===== config.mk =====
export PLATFORM = asap7
export DESIGN_NAME = spawn_arbiter_flat
export DESIGN_NICKNAME = d
export VERILOG_FILES = /design/src/rtl/spawn_pkg.sv /design/src/rtl/spawn_arbiter_if.sv /design/src/rtl/rr_pick.sv /design/src/rtl/spawn_arbiter.sv /design/src/flat_wrapper.sv
export SDC_FILE = /design/constraint.sdc
export NUM_CORES = 1
export LEC_CHECK = 0
export ABC_AREA = 1
export BUFFER_PORTS_ARGS = -buffer_cell BUFx2_ASAP7_75t_R
export CORE_ASPECT_RATIO = 1.1
export CORE_UTILIZATION = 40
export CORNER = TC
export DETAILED_ROUTE_END_ITERATION = 8
export PLACE_DENSITY = 0.68
export SLEW_MARGIN = 0
export SYNTH_ARGS = -nofsm -noshare
export SYNTH_HDL_FRONTEND = slang
export SYNTH_SLANG_ARGS = --single-unit

===== constraint.sdc =====
# times in ps, capacitances in fF
create_clock -name clk -period 340 [get_ports clk]
set_input_delay 68 -clock clk [delete_from_list [all_inputs] [get_ports clk]]
set_output_delay 68 -clock clk [all_outputs]
set_load 0.5 [all_outputs]

===== src/rtl/spawn_pkg.sv =====
// Shared types and constants for the spawn arbiter and its requesters.
package spawn_pkg;

    // Handshake sequencer states: latch a winner, allocate a slot, acknowledge.
    typedef enum logic [1:0] {
        IDLE  = 2'd0,
        ALLOC = 2'd1,
        ACK   = 2'd2
    } spawn_state_t;

    // Requester indices into req/gnt.
    localparam int REQ_MOUSE = 0;
    localparam int REQ_UART  = 1;
    localparam int REQ_TIMER = 2;

    // Default geometry of the object table.
    localparam int DEF_N_REQ   = 3;
    localparam int DEF_N_SLOTS = 8;
    localparam int DEF_XW      = 11;
    localparam int DEF_YW      = 10;
    localparam int DEF_LIFE_W  = 8;

    // Round-robin successor of a requester index.
    function automatic int rr_next(input int idx, input int n);
        return (idx + 1 >= n) ? 0 : idx + 1;
    endfunction

endpackage


===== src/rtl/spawn_arbiter_if.sv =====
// Bundle between spawn requesters / draw stage (master) and the arbiter (slave).
interface spawn_arbiter_if
    import spawn_pkg::*;
#(
    parameter int N_REQ   = DEF_N_REQ,
    parameter int N_SLOTS = DEF_N_SLOTS,
    parameter int XW      = DEF_XW,
    parameter int YW      = DEF_YW,
    parameter int LIFE_W  = DEF_LIFE_W
);
    localparam int RW = $clog2(N_SLOTS);

    logic [N_REQ-1:0]    req;
    logic [N_REQ*XW-1:0] req_x;
    logic [N_REQ*YW-1:0] req_y;
    logic [LIFE_W-1:0]   life;
    logic                frame_tick;
    logic                clr_all;
    logic [N_REQ-1:0]    gnt;
    logic                drop;
    logic [N_SLOTS-1:0]  slot_valid;
    logic [RW-1:0]       rd_idx;
    logic [XW-1:0]       rd_x;
    logic [YW-1:0]       rd_y;

    modport master (
        output req, req_x, req_y, life, frame_tick, clr_all, rd_idx,
        input  gnt, drop, slot_valid, rd_x, rd_y
    );

    modport slave (
        input  req, req_x, req_y, life, frame_tick, clr_all, rd_idx,
        output gnt, drop, slot_valid, rd_x, rd_y
    );

endinterface


===== src/rtl/rr_pick.sv =====
// Combinational rotating-priority picker: first set bit at or after ptr, wrapping.
module rr_pick #(
    parameter int N  = 3,
    parameter int IW = (N > 1) ? $clog2(N) : 1
) (
    input  logic [N-1:0]  req,
    input  logic [IW-1:0] ptr,
    output logic [N-1:0]  onehot,
    output logic [IW-1:0] idx
);

    logic found;

    // Two passes: indices ptr..N-1 first, then 0..ptr-1 for the wrap.
    always_comb begin
        // NOTE: every output gets a default before the loops so no path leaves it unassigned (no latch).
        onehot = '0;
        idx    = '0;
        found  = 1'b0;
        for (int i = 0; i < N; i++) begin
            if (!found && req[i] && IW'(i) >= ptr) begin
                found     = 1'b1;
                onehot[i] = 1'b1;
                idx       = IW'(i);
            end
        end
        for (int i = 0; i < N; i++) begin
            if (!found && req[i] && IW'(i) < ptr) begin
                found     = 1'b1;
                onehot[i] = 1'b1;
                idx       = IW'(i);
            end
        end
    end

endmodule


===== src/rtl/spawn_arbiter.sv =====
// Round-robin spawn arbiter feeding an aging object table with a registered read port.
module spawn_arbiter
    import spawn_pkg::*;
#(
    parameter int N_REQ   = DEF_N_REQ,
    parameter int N_SLOTS = DEF_N_SLOTS,
    parameter int XW      = DEF_XW,
    parameter int YW      = DEF_YW,
    parameter int LIFE_W  = DEF_LIFE_W
) (
    input logic            clk,
    input logic            rst,
    spawn_arbiter_if.slave bus
);

    localparam int PW = (N_REQ > 1) ? $clog2(N_REQ) : 1;

    localparam logic [1:0] ST_IDLE  = IDLE;
    localparam logic [1:0] ST_ALLOC = ALLOC;
    localparam logic [1:0] ST_ACK   = ACK;

    logic [1:0]         state;
    logic [PW-1:0]      rr_ptr;
    logic [N_REQ-1:0]   pick_oh;
    logic [PW-1:0]      pick_idx;
    logic [XW-1:0]      sel_x;
    logic [YW-1:0]      sel_y;

    logic [N_REQ-1:0]   win_oh_q;
    logic [PW-1:0]      win_idx_q;
    logic [XW-1:0]      win_x_q;
    logic [YW-1:0]      win_y_q;
    logic [N_REQ-1:0]   gnt_q;
    logic               drop_q;

    logic [N_SLOTS-1:0] valid_q;
    logic [N_SLOTS-1:0] free_oh;
    logic [N_SLOTS-1:0] alloc_oh;
    logic [N_SLOTS-1:0] expire;
    logic               table_full;
    logic [LIFE_W-1:0]  life_eff;

    logic [XW-1:0]      slot_x    [N_SLOTS];
    logic [YW-1:0]      slot_y    [N_SLOTS];
    logic [LIFE_W-1:0]  slot_life [N_SLOTS];
    logic [XW-1:0]      rd_x_q;
    logic [YW-1:0]      rd_y_q;

    rr_pick #(
        .N  (N_REQ),
        .IW (PW)
    ) u_pick (
        .req    (bus.req),
        .ptr    (rr_ptr),
        .onehot (pick_oh),
        .idx    (pick_idx)
    );

    // Coordinates of the requester the picker currently favours.
    always_comb begin
        sel_x = '0;
        sel_y = '0;
        for (int i = 0; i < N_REQ; i++) begin
            if (pick_oh[i]) begin
                sel_x = bus.req_x[i*XW +: XW];
                sel_y = bus.req_y[i*YW +: YW];
            end
        end
    end

    // Lowest free slot, allocation strobe, lifetime floor and per-slot expiry.
    always_comb begin
        free_oh    = ~valid_q & (valid_q + N_SLOTS'(1));
        table_full = &valid_q;
        alloc_oh   = (state == ST_ALLOC && !bus.clr_all) ? free_oh : '0;
        life_eff   = (bus.life == '0) ? LIFE_W'(1) : bus.life;
        for (int i = 0; i < N_SLOTS; i++) begin
            expire[i] = bus.frame_tick && valid_q[i] && (slot_life[i] == LIFE_W'(1));
        end
    end

    // Handshake sequencer: latch winner, allocate, acknowledge, advance rr_ptr.
    always_ff @(posedge clk) begin
        // NOTE: sequential state uses non-blocking assignments so every register samples pre-edge values.
        if (rst) begin
            state     <= ST_IDLE;
            rr_ptr    <= '0;
            win_oh_q  <= '0;
            win_idx_q <= '0;
            win_x_q   <= '0;
            win_y_q   <= '0;
            gnt_q     <= '0;
            drop_q    <= 1'b0;
        end else begin
            gnt_q  <= '0;
            drop_q <= 1'b0;
            case (state)
                ST_IDLE: begin
                    if (|bus.req) begin
                        win_oh_q  <= pick_oh;
                        win_idx_q <= pick_idx;
                        win_x_q   <= sel_x;
                        win_y_q   <= sel_y;
                        state     <= ST_ALLOC;
                    end
                end
                ST_ALLOC: begin
                    gnt_q  <= win_oh_q;
                    drop_q <= table_full && !bus.clr_all;
                    state  <= ST_ACK;
                end
                ST_ACK: begin
                    rr_ptr <= PW'(rr_next(int'(win_idx_q), N_REQ));
                    state  <= ST_IDLE;
                end
                default: state <= ST_IDLE;
            endcase
        end
    end

    // Occupancy: clr_all wins, otherwise expire aged slots and set the allocated one.
    always_ff @(posedge clk) begin
        if (rst) begin
            valid_q <= '0;
        end else if (bus.clr_all) begin
            valid_q <= '0;
        end else begin
            valid_q <= (valid_q & ~expire) | alloc_oh;
        end
    end

    // Slot payload and lifetime; a freshly written slot skips this frame's decrement.
    always_ff @(posedge clk) begin
        // NOTE: the table storage has no reset; valid_q alone says which entries mean anything.
        for (int i = 0; i < N_SLOTS; i++) begin
            if (alloc_oh[i]) begin
                slot_x[i]    <= win_x_q;
                slot_y[i]    <= win_y_q;
                slot_life[i] <= life_eff;
            end else if (bus.frame_tick && valid_q[i] && slot_life[i] != LIFE_W'(1)) begin
                slot_life[i] <= slot_life[i] - LIFE_W'(1);
            end
        end
    end

    // Registered draw-side read, independent of the valid bit.
    always_ff @(posedge clk) begin
        if (rst) begin
            rd_x_q <= '0;
            rd_y_q <= '0;
        end else begin
            rd_x_q <= slot_x[bus.rd_idx];
            rd_y_q <= slot_y[bus.rd_idx];
        end
    end

    assign bus.gnt        = gnt_q;
    assign bus.drop       = drop_q;
    assign bus.slot_valid = valid_q;
    assign bus.rd_x       = rd_x_q;
    assign bus.rd_y       = rd_y_q;

endmodule


===== src/flat_wrapper.sv =====
// flat-port wrapper written by rule: the top's interface ports become plain ports
module spawn_arbiter_flat import spawn_pkg::*;
#(
    parameter int N_REQ   = DEF_N_REQ,
    parameter int N_SLOTS = DEF_N_SLOTS,
    parameter int XW      = DEF_XW,
    parameter int YW      = DEF_YW,
    parameter int LIFE_W  = DEF_LIFE_W
)
  (clk, rst, bus_req, bus_req_x, bus_req_y, bus_life, bus_frame_tick, bus_clr_all, bus_rd_idx, bus_gnt, bus_drop, bus_slot_valid, bus_rd_x, bus_rd_y);
  spawn_arbiter_if #(.N_REQ(N_REQ), .N_SLOTS(N_SLOTS), .XW(XW), .YW(YW), .LIFE_W(LIFE_W)) bus_i ();
  input logic clk;
  input logic rst;
  input wire logic [$bits(bus_i.req)-1:0] bus_req;
  input wire logic [$bits(bus_i.req_x)-1:0] bus_req_x;
  input wire logic [$bits(bus_i.req_y)-1:0] bus_req_y;
  input wire logic [$bits(bus_i.life)-1:0] bus_life;
  input wire logic [$bits(bus_i.frame_tick)-1:0] bus_frame_tick;
  input wire logic [$bits(bus_i.clr_all)-1:0] bus_clr_all;
  input wire logic [$bits(bus_i.rd_idx)-1:0] bus_rd_idx;
  output wire logic [$bits(bus_i.gnt)-1:0] bus_gnt;
  output wire logic [$bits(bus_i.drop)-1:0] bus_drop;
  output wire logic [$bits(bus_i.slot_valid)-1:0] bus_slot_valid;
  output wire logic [$bits(bus_i.rd_x)-1:0] bus_rd_x;
  output wire logic [$bits(bus_i.rd_y)-1:0] bus_rd_y;
  assign bus_i.req = bus_req;
  assign bus_i.req_x = bus_req_x;
  assign bus_i.req_y = bus_req_y;
  assign bus_i.life = bus_life;
  assign bus_i.frame_tick = bus_frame_tick;
  assign bus_i.clr_all = bus_clr_all;
  assign bus_i.rd_idx = bus_rd_idx;
  assign bus_gnt = bus_i.gnt;
  assign bus_drop = bus_i.drop;
  assign bus_slot_valid = bus_i.slot_valid;
  assign bus_rd_x = bus_i.rd_x;
  assign bus_rd_y = bus_i.rd_y;
  spawn_arbiter #(.N_REQ(N_REQ), .N_SLOTS(N_SLOTS), .XW(XW), .YW(YW), .LIFE_W(LIFE_W)) u_core (.clk(clk), .rst(rst), .bus(bus_i));
endmodule

# Yosys cells after proc, flatten, opt, wreduce, memory -nomap -nowiden
# Memory sizes are Yosys's and may differ from the RTL's. A register that Yosys moved wholly into a read port is not among the register bits.
# Index checks and enable logic that the tools add are counted.
[word_totals]
output_inout_bits = 33
ff_bits = 42
mem_count = 3
input_bits = 81
mem_bits_rw = 232
word_cells = 242
[classes]
reduce_logical = 64
n_lt_le_gt_ge = 7
eq_ne = 19
bitwise_logic = 14
mux = 116
n_addsub = 10
[memory_table]
columns = ["memory", "depth", "word_bits", "read_ports", "rd_clocked_by_memory_dff", "wr", "line_no", "rtl"]
rows = [
  ["u_core.slot_x", 8, 11, 1, 1, 1, "spawn_arbiter.sv:43", "logic [XW-1:0] slot_x [N_SLOTS];"],
  ["u_core.slot_y", 8, 10, 1, 1, 1, "spawn_arbiter.sv:44", "logic [YW-1:0] slot_y [N_SLOTS];"],
  ["u_core.slot_life", 8, 8, 8, 0, 8, "spawn_arbiter.sv:45", "logic [LIFE_W-1:0] slot_life [N_SLOTS];"],
]
[ops]
columns = ["op", "n"]
rows = [
  ["$mux 11", 10],
  ["$mux 10", 10],
  ["$mux 8", 10],
  ["$reduce_or 11->1", 7],
  ["$reduce_or 10->1", 7],
  ["$mux 1", 65],
  ["$eq 8x1->1 const B", 8],
  ["$ne 8x1->1 const B", 8],
  ["$sub 8x1->8 const B", 8],
  ["$mux 3", 14],
  ["$logic_and 1x1->1", 37],
  ["$and 8x8->8", 2],
  ["$not 8->8", 2],
  ["$mux 2", 6],
  ["$add 8x1->8 const B", 1],
  ["$logic_not 8->1", 1],
  ["$or 1x1->1", 8],
  ["$or 8x8->8", 1],
  ["$reduce_and 8->1", 1],
  ["$logic_not 1->1", 6],
  ["$ge 1x2->1 const A", 2],
  ["$lt 1x2->1 const A", 2],
  ["$pmux 2 s2", 1],
  ["$reduce_or 2->1", 2],
  ["other kinds (11)", 11],
]

# Longest topological paths before layout
# Gate-level depths: netlist (run 1).
[logic_depth]
ltp_word = 24
depth_mapped = 9
mapped_depth_nobuf = 8

# Modules after synthesis
# From an unflattened synthesis (run 1), not the netlist that was laid out.
[unflattened]
hier_cells = 1869
area_unflattened_um2 = 228.162
[modules_own_cells]
columns = ["module", "area_each_um2", "seq_area_each_um2", "n_inst", "cells_each"]
rows = [
  ["spawn_arbiter", 226.398, 86.022, 1, 1852],
  ["rr_pick", 1.764, 0.000, 1, 17],
]

# Worst setup path after synthesis (run 1)
# OpenSTA, ideal clock, no wires.
[synth_path]
path_kind = "reg-to-reg"
startpoint = "reg u_core.state[1]"
endpoint = "mem u_core.slot_x[7][0] (netlist bit)"
setup_slack_ps = 54.4
arrival_ps = 267.4
path_stages_with_launch = 10
period_less_slack_ps = 285.6
required_ps = 321.7
setup_ps = 18.3
n_path_buf = 1
path_cell_list = "DFFHQNx1 INVx4 NOR3x2 NAND2x2 NOR2x2 NAND2x2 INVx8 BUFx12f NOR2x1 AO21x2"
[synth_via]
elab_chain_len = 13
elab_cells_between_ends = 46
classes_between = "eq/ne (1); mux (37); reduce/logical (8)"
[synth_lines]
columns = ["item", "line_no", "rtl"]
rows = [
  ["from (decl)", "spawn_arbiter.sv:22", "logic [1:0] state;"],
  ["from (signal assigned)", "spawn_arbiter.sv:86", "state <= ST_IDLE;"],
  ["from (signal assigned)", "spawn_arbiter.sv:104", "state <= ST_ALLOC;"],
  ["from (signal assigned)", "spawn_arbiter.sv:110", "state <= ST_ACK;"],
  ["$eq 2x1->1 (*)", "spawn_arbiter.sv:75", "alloc_oh = (state == ST_ALLOC && !bus.clr_all) ? free_oh : '0;"],
  ["$logic_and 1x1->1 (*)", "spawn_arbiter.sv:75", ""],
  ["$mux 8 (*)", "spawn_arbiter.sv:75", ""],
  ["$mux 1", "spawn_arbiter.sv:136", "if (alloc_oh[i]) begin"],
  ["$mux 1 (not written as such)", "spawn_arbiter.sv:137", "slot_x[i] <= win_x_q;"],
  ["$reduce_or 11->1 (no line)", "-", ""],
  ["$mux 3 (no line) or $mux 1 (tied branches) (7 in a row)", "-", ""],
  ["to (decl)", "spawn_arbiter.sv:43", ""],
]
# Every way passes the cells marked *; elsewhere a longest branch is shown, timed or not.

==> parameters.txt, run 1 <==
Parameter                              Value

Logic synthesis
  Cell taking the most area after synthesis    DFFHQNx1_ASAP7_75t_R
  Area of the mapped netlist    roughly 220 um^2
  Largest cells by area after synthesis    DFFHQNx1_ASAP7_75t_R (39%), AO21x1_ASAP7_75t_R (14%), NOR2x1_ASAP7_75t_R (11%)
  Ranking of synthesized cells by instance count    AO21x1_ASAP7_75t_R (343), DFFHQNx1_ASAP7_75t_R (293), NOR2x1_ASAP7_75t_R (286)
  Average cell area after synthesis    0.122 um^2
  Most used flip-flop cell after synthesis    DFFHQNx1_ASAP7_75t_R
  Synth warn    1
  Register area share after synthesis    around 39%
  Register bit total from synthesis    293
  Total nets after synthesis    1,892
  Number of unique standard cell types used by synthesis    39
  Area fraction of the dominant cell type after synthesis    between 30% and 40%
  Post-synthesis async set-or-reset flop share    0%
  Most frequent cell after synthesis    AO21x1_ASAP7_75t_R
  Number of instances in the synthesized netlist    around 1,800

Critical path
  Reg-to-reg slack, setup    31 ps
  Reg2Reg Capture Point    u_core.slot_life[1][9]
  Sort of element at the start of the critical path    flip-flop
  Logic depth of the worst register-to-register path    7
  Start-to-end type of the worst setup path    flip-flop to flip-flop
  Arrival time at the worst endpoint    380 ps
  Crit path capture    u_core.slot_life[1][9]
  Critical path peak fanout    10
  Crit. End Element    flip-flop
  Launching element of the worst setup path    u_core.state[1]
  Reg-to-reg critical path startpoint    u_core.state[1]
  Critical path required time    411 ps

Clocking
  Worst skew pair latency    92 ps
  Maximum root-to-sink buffer count    3
  Buffer cell driving the clock tree root    BUFx8_ASAP7_75t_R
  Count of cells resized by post-cts repair    0
  CTS buffer count    18
  # clock sinks    293
  Max H-tree Level    1
  CTS tree    built
  Clock-pin slew on the worst setup and hold paths    17 ps
  Setup bufs post-CTS    0
  Post-cts hold buffer count    0

Timing
  Clock skew    11.1 ps
  Slew headroom    60.8%
  RSZ-0062 raised after global routing    no
  Fin. Hold Viols    0
  Slew at the pin closest to its max-slew limit    125 ps
  Number of endpoints failing setup at the final stage    0
  Number of pins with negative max-slew slack in the final report    0
  Post-route clock period utilization    90.9%
  Clock period minus final worst setup slack    309 ps
  Setup TNS after final layout    0 ps
  F_max    ~3200 MHz

Floorplanning
  Area of the die    about 650 um^2
  Starting utilization of the core area    40.6%
  Die width    between 20 and 25 um
  IO Count    between 100 and 150
  Die height    about 27 um
  Number of cell rows    90
  Core Region    roughly 540 um^2

Power and ir drop
  Total power    2.56 mW
  Total power divided by cell area    10,600 mW/mm^2
  VDD IR-drop max    4.38 mV
  LEAKAGE    212 nW

Drt
  Number of DRC markers after the initial detailed-route iteration    288
  Avg WL per Cell    2.16 um
  Routed via count    approximately 15,000
  1st-pass router iterations    4
  Remaining number of nets flagged by the antenna check after routing    0
  Vias per cell    7.13
  Total Wirelength    4530 um
  Remaining design rule violation count    0

Global routing
  Global routing usage summed across all routing layers    8.32%
  First-pass GRT wire length    ~7000 um
  Vias in the first global route    13,823
  Gr ovfl total    0
  Maximum number of pins on one net before global-route repair    85

Final layout
  N_diodes    0
  Number of filler instances in the final layout    2,641
  Fraction of final layout cells with drive strength greater than 1    between 10% and 20%
  Layout area overhead    9.14%
  Final layout net count    1,987

Placement
  Placed wire-length estimate after detailed placement    between 3000 and 4000 um
  Final estimated routing congestion in global placement    roughly 0.56
  Count of input and output buffers    113

Job
  Number of max-cap violations    0

Status
  Status    complete, no violations

Min path
  Worst min path class    input port to flip-flop
==> worst max-delay path, stage by stage, from the launching register on <==
cell	delay, ps
DFFHQNx1_ASAP7_75t_R	76
INVx4_ASAP7_75t_R	14
NOR3x2_ASAP7_75t_R	25
NAND3x1_ASAP7_75t_R	26
NOR2x1_ASAP7_75t_R	51
NOR2x2_ASAP7_75t_R	50
AND2x2_ASAP7_75t_R	35
NOR2x1_ASAP7_75t_R	11
==> cell families (layout without fill, tap and decap cells) <==
logic type      after synthesis  count (layout)  share of synthesized area [%]
compound gates              599             599                           27.0
flops                       293             293                           38.7
simple gates                610             610                           25.5
xor+xnor                     16              16                           1.16
buf+inv                     293             400                           7.60
==> report_power, final <==
group | internal, mW | switching [mW] | total [mW]
clock network | 0.483 | 0.378 | 0.861
logic | 0.209 | 0.246 | 0.456
registers | 1.16 | 0.0807 | 1.24
==> state kept, by name (all words and copies together) (netlist names) <==
signal / flops
u_core.slot_y: 80
u_core.state: 2
u_core.slot_x: 88
u_core.win_y_q: 10
u_core.slot_life: 64
u_core.bus.rd_y: 10
u_core.rr_ptr: 2
u_core.bus.slot_valid: 8
u_core.win_x_q: 11
u_core.bus.gnt: 3
u_core.win_idx_q: 2
u_core.bus.drop: 1
u_core.bus.rd_x: 11
u_core.win_oh_q: 1
==> worst min-delay path by stage <==
stage | start | cells past startpoint | to | slack [ps]
finish | bus_life[6] | 3 | u_core.slot_life[1][30] | 10
floorplan | u_core.win_oh_q[0] | 1 | u_core.bus.gnt[0] | 52
global placement | u_core.slot_life[0][14] | 1 | u_core.slot_life[0][14] | 53
CTS | bus_life[6] | 3 | u_core.slot_life[1][30] | 7
detailed placement | u_core.slot_life[0][14] | 1 | u_core.slot_life[0][14] | 54
global route | bus_life[6] | 3 | u_core.slot_life[1][30] | 7
==> cell usage in the layout, fill, tap and decap left out, types with 53 or more instances in the layout <==
cell                  count
BUFx2_ASAP7_75t_R       117
NAND2x1_ASAP7_75t_R     167
NOR2x1_ASAP7_75t_R      286
OA21x2_ASAP7_75t_R       53
DFFHQNx1_ASAP7_75t_R    293
AOI21x1_ASAP7_75t_R      58
OAI21x1_ASAP7_75t_R     106
INVx1_ASAP7_75t_R       186
AO21x1_ASAP7_75t_R      343
AND3x1_ASAP7_75t_R       60
==> stage by stage <==
step	setup slack, ps	hold WS (ps)	utilization, %	cell area [um^2]	cells
global placement	27.1	53.0	42.8	232	2066
finish	31.1	9.70	44.3	241	2098
global route	16.5	7.39	44.3	241	2098
floorplan	54.4	51.6	-	220	1811
detailed placement	23.0	53.6	42.8	232	2066
CTS	29.4	6.79	44.3	241	2098
==> area by class of cell <==
| cell class | instances | area, um^2 | share of cell area, % |
|---|---|---|---|
| Multi-Input combinational cell | 1225 | 118 | 49.2 |
| Timing Repair Buffer | 169 | 14.3 | 5.94 |
| Sequential cell | 293 | 85.4 | 35.5 |
| Clock inverter | 3 | 0.598 | 0.248 |
| Tap cell | 180 | 5.25 | 2.18 |
| Clock buffer | 29 | 7.70 | 3.20 |
| Inverter | 199 | 9.05 | 3.76 |
==> per-layer routing <==
layer	wire length [um]	part of all wire (%)	global-route usage [%]
M2	1900	42	20.5
M3	2170	48	16.9
M4	370	8.2	1.56
M5	96	2.1	1.42
M6	0	0	0
M7	0	0	0
Note: power is estimated with default switching activity, not from simulation.
==> inputs of run 2 (changes only) <==
--- a/config.mk
+++ b/config.mk
@@ -11,6 +11,7 @@
 export CORE_UTILIZATION = 40
 export CORNER = TC
 export DETAILED_ROUTE_END_ITERATION = 8
+export MAX_ROUTING_LAYER = M5
 export PLACE_DENSITY = 0.68
 export SLEW_MARGIN = 0
 export SYNTH_ARGS = -nofsm -noshare
==> run 2 against run 1 <==
Final area is essentially flat. Critical endpoint is now u_core.slot_y[7][6]. Final cell count shrank 0.19%. Largest cell class unchanged. Via count decreased by 0.81%. Count of clock-buffer cells in the layout shrank 2. Global-route usage grew 2.6 points. Setup slack lost 0.58 ps. Register-to-register slack about the same. Flip-flop and latch count unchanged. Highest routed layer unchanged. Combinational power barely moved. First-iteration DRC count fell by 5.6%. Wire length grew 0.51%. Total power up 1.8%. Largest power group unchanged.
==> parameters.txt, run 2 (synthesis results as in run 1) <==
Parameter                              Value

Global routing
  First-pass GRT wire length    7080 um (+0.64%)
  Vias in the first global route    13,918 (+0.69%)
  Global routing usage summed across all routing layers    10.9% (+2.6 points)
  Gr ovfl total    0 (unchanged)
  Maximum number of pins on one net before global-route repair    85 (unchanged)

Final layout
  Number of filler instances in the final layout    2,660 (+0.72%)
  Sequential cell area    85.4 um^2 (unchanged)
  Register with the highest flop count    u_core.slot_x
  N_diodes    0 (unchanged)
  Layout area overhead    9.24% (about the same)
  Util after Layout    44.3% (about the same)
  Flip-flop count of the largest register, all copies and words added    88 (unchanged)
  Non-filler instance count after layout    2,094 (-0.19%)
  Multi-input combinational cell area    118 um^2 (unchanged)
  Fraction of final layout cells with drive strength greater than 1    18.4% (-0.17 points)
  Most common library cell in the layout ignoring fill and taps    AO21x1_ASAP7_75t_R
  Commonest cells after routing, fill and taps aside    AO21x1_ASAP7_75t_R (343), DFFHQNx1_ASAP7_75t_R (293), NOR2x1_ASAP7_75t_R (286), INVx1_ASAP7_75t_R (186), NAND2x1_ASAP7_75t_R (167)
  Registers with the most flip-flops    u_core.slot_x: 88 flops, u_core.slot_y: 80 flops, u_core.slot_life: 64 flops
  Final layout net count    1,983 (-0.20%)

Timing
  Fin. Hold Viols    0 (unchanged)
  Slew at the pin closest to its max-slew limit    141 ps (+15.8 ps)
  Number of pins with negative max-slew slack in the final report    0 (unchanged)
  Number of endpoints failing setup at the final stage    0 (unchanged)
  Setup TNS after final layout    0 ps (unchanged)
  Post-route clock period utilization    91.0% (+0.17 points)
  Clock period minus final worst setup slack    310 ps (+0.582 ps)
  RSZ-0062 raised after global routing    no
  Slew headroom    55.8% (-4.9 points)
  F_max    3230 MHz (-0.19%)
  Clock skew    10.6 ps (-0.514 ps)

Drt
  1st-pass router iterations    4 (unchanged)
  Total Wirelength    4550 um (+0.51%)
  Vias per cell    7.09 (-0.62%)
  Remaining design rule violation count    0 (unchanged)
  Number of DRC markers after the initial detailed-route iteration    272 (-5.6%)
  Routed via count    14,842 (-0.81%)
  Remaining number of nets flagged by the antenna check after routing    0 (unchanged)
  Avg WL per Cell    2.17 um (+0.70%)

Clocking
  CTS buffer count    18 (unchanged)
  Post-cts hold buffer count    0 (unchanged)
  Count of cells resized by post-cts repair    0 (unchanged)
  Maximum root-to-sink buffer count    3 (unchanged)
  Setup bufs post-CTS    0 (unchanged)
  Buffer cell driving the clock tree root    BUFx8_ASAP7_75t_R
  Clock-pin slew on the worst setup and hold paths    17 ps (about the same)
  CTS tree    built
  Worst skew pair latency    92 ps (about the same)
  Max H-tree Level    1 (unchanged)
  # clock sinks    293 (unchanged)

Critical path
  Start-to-end type of the worst setup path    flip-flop to flip-flop
  Critical path required time    416 ps (+5 ps)
  Delay of the slowest cell on the worst path    75 ps (about the same)
  CP max-delay cell    DFFHQNx1_ASAP7_75t_R
  Arrival time at the worst endpoint    386 ps (+6 ps)
  Reg-to-reg critical path startpoint    u_core.state[1]
  Logic depth of the worst register-to-register path    8 (+1)
  Cell family with the largest share of critical-path delay    simple AND/OR/NAND/NOR gates
  Critical path peak fanout    43 (+33)
  Critical path, cell by cell    INVx4 > NOR3x2 > NAND2x2 > NOR2x2 > NAND2x2 > INVx8 > NOR2x1 > AO21x2
  Count of buffer and inverter cells on the critical path    2 (+1)
  Worst path most repeated cell    NAND2x2_ASAP7_75t_R
  Crit. End Element    flip-flop
  Reg2Reg Capture Point    u_core.slot_y[7][6]
  Reg-to-reg slack, setup    30 ps (about the same)
  Sort of element at the start of the critical path    flip-flop

Placement
  Count of input and output buffers    113 (unchanged)
  Placed wire-length estimate after detailed placement    3220 um (-1.2%)
  Total placed cells including tap cells    2,062 (-0.19%)
  Final estimated routing congestion in global placement    0.626 (+12%)

Job
  Number of max-cap violations    0 (unchanged)

Floorplanning
  Area of the die    649 um^2 (unchanged)
  Core Region    543 um^2 (unchanged)
  Die width    24.4 um (unchanged)
  IO Count    114 (unchanged)
  Starting utilization of the core area    40.6% (unchanged)
  Die height    26.6 um (unchanged)
  Number of cell rows    90 (unchanged)

Status
  Status    complete, no violations

Power and ir drop
  Total power divided by cell area    10,800 mW/mm^2 (+1.7%)
  LEAKAGE    211 nW (about the same)
  VDD IR-drop max    4.24 mV (-3.2%)

Min path
  Start point of the worst min-delay path    bus_life[6]
  End point of the worst hold path    u_core.slot_life[1][30]
  Worst min path class    input port to flip-flop
  Worst hold path stage count    3 (unchanged)
[run 2: changes by cell type in the layout (fill, tap and decap cells not counted)]
| cell | delta |
|---|---|
| BUFx16f_ASAP7_75t_R | -1 |
| BUFx6f_ASAP7_75t_R | -3 |
| CKINVDCx8_ASAP7_75t_R | +1 |
| INVx6_ASAP7_75t_R | -1 |
| BUFx2_ASAP7_75t_R | -3 |
| INVx3_ASAP7_75t_R | +1 |
| BUFx24_ASAP7_75t_R | +2 |
| INVx8_ASAP7_75t_R | +1 |
| BUFx3_ASAP7_75t_R | -1 |
[run 2: worst reg2reg max path, stage by stage (launching register included)]
cell	delay (ps)
DFFHQNx1_ASAP7_75t_R	75
INVx4_ASAP7_75t_R	17
NOR3x2_ASAP7_75t_R	24
NAND2x2_ASAP7_75t_R	35
NOR2x2_ASAP7_75t_R	27
NAND2x2_ASAP7_75t_R	26
INVx8_ASAP7_75t_R	19
NOR2x1_ASAP7_75t_R	52
AO21x2_ASAP7_75t_R	21
[run 2: per-stage QoR]
| step | worst slack (ps) | power [mW] | area [um^2] | hold WS, ps |
|---|---|---|---|---|
| after floorplan | 54.4 | 1.66 | 220 | 51.6 |
| after global placement | 34.6 | 1.73 | 232 | 53.1 |
| after detailed placement | 31.6 | 1.73 | 232 | 54.5 |
| after CTS | 33.3 | 2.62 | 241 | 5.74 |
| after global routing | 20.8 | 2.67 | 241 | 6.08 |
| final | 30.5 | 2.61 | 241 | 7.85 |
[run 2: power breakdown]
part / internal (mW) / leakage [nW] / switching, mW / total, mW
clock network: 0.518 / 13.5 / 0.392 / 0.910
logic: 0.208 / 134 / 0.246 / 0.455
registers: 1.16 / 64.4 / 0.0804 / 1.24
[run 2: how the worst max path moves through the flow]
| stage | start | end | slack [ps] | cells after the start |
|---|---|---|---|---|
| finish | u_core.state[1] | u_core.slot_y[7][6] | 30 | 8 |
| global route | u_core.state[1] | u_core.slot_life[0][27] | 21 | 7 |
| CTS | u_core.bus.slot_valid[1] | u_core.slot_life[1][18] | 33 | 7 |
| detailed placement | bus_frame_tick | u_core.slot_life[1][9] | 32 | 8 |
| global placement | bus_clr_all | u_core.slot_life[1][21] | 35 | 7 |
| floorplan | u_core.state[1] | u_core.slot_x[7][0] | 54 | 9 |
[run 2: cell type report]
class	count	area share, %
Multi-Input combinational cell	1225	49.1
Timing Repair Buffer	165	5.72
Inverter	199	3.76
Clock buffer	27	3.34
Tap cell	180	2.18
Sequential cell	293	35.5
Clock inverter	5	0.424
[run 2: per-layer routing]
| layer | vias up | track usage [%] | wire, um |
|---|---|---|---|
| M1 | 6072 | - | - |
| M4 | 89 | 1.71 | 371 |
| M5 | 0 | 1.29 | 97 |
| M7 | - | - | 0 |
| M6 | 0 | - | 0 |
| M3 | 608 | 17.4 | 2190 |
| M2 | 8073 | 20.1 | 1890 |
==> inputs of run 3 (changes only) <==
--- a/config.mk
+++ b/config.mk
@@ -12,7 +12,6 @@
 export CORNER = TC
 export DETAILED_ROUTE_END_ITERATION = 8
 export MAX_ROUTING_LAYER = M5
-export PLACE_DENSITY = 0.68
 export SLEW_MARGIN = 0
 export SYNTH_ARGS = -nofsm -noshare
 export SYNTH_HDL_FRONTEND = slang
==> run 3 against run 2 <==
Global-route usage is 0.12 points lower. Combinational power is 0.9% lower. Setup slack improved by 1.5 ps. Final cell count shrank 0.14%. Wire length shrank 1.0%. Non-clock buffer count decreased by 1. Clock skew is 1.4 ps lower.
==> parameters.txt, run 3 (synthesis results as in run 1) <==
Parameter                              Value

Clocking
  Setup bufs post-CTS    0 (unchanged)
  Maximum root-to-sink buffer count    3 (unchanged)
  CTS tree    built
  Count of cells resized by post-cts repair    0 (unchanged)
  CTS buffer count    17 (-1)
  Post-cts hold buffer count    0 (unchanged)
  Worst skew pair latency    89 ps (-2 ps)
  Buffer cell driving the clock tree root    BUFx8_ASAP7_75t_R
  Clock-pin slew on the worst setup and hold paths    17 ps (about the same)
  # clock sinks    293 (unchanged)
  Max H-tree Level    1 (unchanged)

Timing
  Fin. Hold Viols    0 (unchanged)
  Clock period minus final worst setup slack    308 ps (-1.54 ps)
  Number of pins with negative max-slew slack in the final report    0 (unchanged)
  Slew headroom    37.8% (-18 points)
  Post-route clock period utilization    90.6% (-0.45 points)
  Setup WS post-layout    32.0 ps (+1.54 ps)
  Clock skew    9.21 ps (-1.35 ps)
  Setup TNS after final layout    0 ps (unchanged)
  RSZ-0062 raised after global routing    no
  Final-layout worst hold slack    9.20 ps (+1.35 ps)
  F_max    3250 MHz (+0.50%)
  Number of endpoints failing setup at the final stage    0 (unchanged)
  Slew at the pin closest to its max-slew limit    199 ps (+57.8 ps)

Global routing
  M3 Track Usage GR    17.8% (+0.41 points)
  Vias in the first global route    13,717 (-1.4%)
  Gr ovfl total    0 (unchanged)
  First-pass GRT wire length    7000 um (-1.1%)
  Maximum number of pins on one net before global-route repair    61 (-28%)
  Peak-usage layer in the global routing report    M2
  Global routing usage summed across all routing layers    10.8% (-0.12 points)
  GR Util M4    1.46% (-0.26 points)
  M2 Resource Use GR    19.5% (-0.56 points)

Placement
  Count of input and output buffers    113 (unchanged)
  Setup slack after placement    25.6 ps (-5.96 ps)
  Final estimated routing congestion in global placement    0.594 (-5.1%)
  Post-Place Cell Area    232 um^2 (about the same)
  Placed wire-length estimate after detailed placement    3140 um (-2.6%)

Drt
  Remaining design rule violation count    0 (unchanged)
  Vias per cell    6.99 (-1.4%)
  Avg WL per Cell    2.15 um (-0.89%)
  Remaining number of nets flagged by the antenna check after routing    0 (unchanged)
  Total Wirelength    4500 um (-1.0%)
  Routed via count    14,616 (-1.5%)
  1st-pass router iterations    4 (unchanged)
  Number of DRC markers after the initial detailed-route iteration    337 (+24%)

Critical path
  Crit. End Element    flip-flop
  Cell family with the largest share of critical-path delay    simple AND/OR/NAND/NOR gates
  Count of buffer and inverter cells on the critical path    2 (unchanged)
  Critical path required time    411 ps (-5 ps)
  Arrival time at the worst endpoint    379 ps (-7 ps)
  CP max-delay cell    DFFHQNx1_ASAP7_75t_R
  Start-to-end type of the worst setup path    flip-flop to flip-flop
  Delay of the slowest cell on the worst path    74 ps (about the same)
  Worst path most repeated cell    NOR2x1_ASAP7_75t_R
  Sort of element at the start of the critical path    flip-flop
  Critical path, cell by cell    INVx4 > NOR3x2 > NAND3x1 > NOR2x1 > BUFx24 > NOR2x1 > AO21x1
  Critical path peak fanout    42 (-2.3%)

Power and ir drop
  VDD IR-drop max    3.63 mV (-14%)
  LEAKAGE    208 nW (-1.6%)
  Total power divided by cell area    10,300 mW/mm^2 (-4.5%)

Floorplanning
  Die width    24.4 um (unchanged)
  Area of the die    649 um^2 (unchanged)
  Core Region    543 um^2 (unchanged)
  IO Count    114 (unchanged)
  Number of cell rows    90 (unchanged)
  Die height    26.6 um (unchanged)
  Starting utilization of the core area    40.6% (unchanged)

Final layout
  Most common library cell in the layout ignoring fill and taps    AO21x1_ASAP7_75t_R
  Number of filler instances in the final layout    2,716 (+2.1%)
  Flip-flop count of the largest register, all copies and words added    88 (unchanged)
  Commonest cells after routing, fill and taps aside    AO21x1_ASAP7_75t_R (343), DFFHQNx1_ASAP7_75t_R (293), NOR2x1_ASAP7_75t_R (286), INVx1_ASAP7_75t_R (186), NAND2x1_ASAP7_75t_R (167)
  Register with the highest flop count    u_core.slot_x
  Layout area overhead    8.23%
  Final layout net count    1,981 (-0.10%)
  N_diodes    0 (unchanged)
  Fraction of final layout cells with drive strength greater than 1    18.3% (-0.13 points)
  Design area    239 um^2 (-0.93%)
  Registers with the most flip-flops    u_core.slot_x: 88 flops, u_core.slot_y: 80 flops, u_core.slot_life: 64 flops

Job
  Number of max-cap violations    0 (unchanged)

Status
  Status    complete, no violations

Min path
  Worst min path class    input port to flip-flop
-- run 3: layout make-up --
| type | instances | area, um^2 | area share [%] |
|---|---|---|---|
| Multi-Input combinational cell | 1225 | 118 | 49.6 |
| Sequential cell | 293 | 85.4 | 35.8 |
| Timing Repair Buffer | 164 | 13.6 | 5.71 |
| Inverter | 199 | 9.05 | 3.79 |
| Clock buffer | 26 | 6.56 | 2.75 |
| Tap cell | 180 | 5.25 | 2.20 |
| Clock inverter | 4 | 0.394 | 0.165 |
-- run 3: layer usage --
metal	routed length (um)	up-vias
M6	0	0
M5	102	0
M4	254	87
M2	1880	7967
M1	-	6067
M3	2260	495
M7	0	-
-- run 3: final timing paths --
path / startpoint / endpoint / slack [ps] / cells after the start
worst max-delay path: u_core.state[1] / u_core.slot_y[3][4] / 32 / 7
worst max register to register: u_core.state[1] / u_core.slot_y[3][4] / 32 / 7
worst min register to register: u_core.win_oh_q[0] / u_core.bus.gnt[0] / 47 / 1
worst min-delay path: bus_life[6] / u_core.slot_life[1][30] / 9 / 3
-- run 3: power by group --
group          internal, mW  switching [mW]  leakage [nW]  total (mW)
combinational         0.208           0.243           133       0.451
clock                 0.406           0.366          10.5       0.772
sequential             1.16          0.0805          64.4        1.24
-- run 3: through the flow --
| step | utilization, % | power [mW] | std cells |
|---|---|---|---|
| floorplan | - | 1.66 | 1811 |
| global placement | 42.6 | 1.73 | 2061 |
| detailed placement | 42.6 | 1.73 | 2061 |
| CTS | 43.9 | 2.48 | 2091 |
| global route | 43.9 | 2.53 | 2091 |
| finish | 43.9 | 2.47 | 2091 |
-- run 3: worst reg2reg max path: stages (launching register included) --
cell and delay (ps):
DFFHQNx1_ASAP7_75t_R 74, INVx4_ASAP7_75t_R 17, NOR3x2_ASAP7_75t_R 23, NAND3x1_ASAP7_75t_R 37
NOR2x1_ASAP7_75t_R 45, BUFx24_ASAP7_75t_R 48, NOR2x1_ASAP7_75t_R 29, AO21x1_ASAP7_75t_R 18
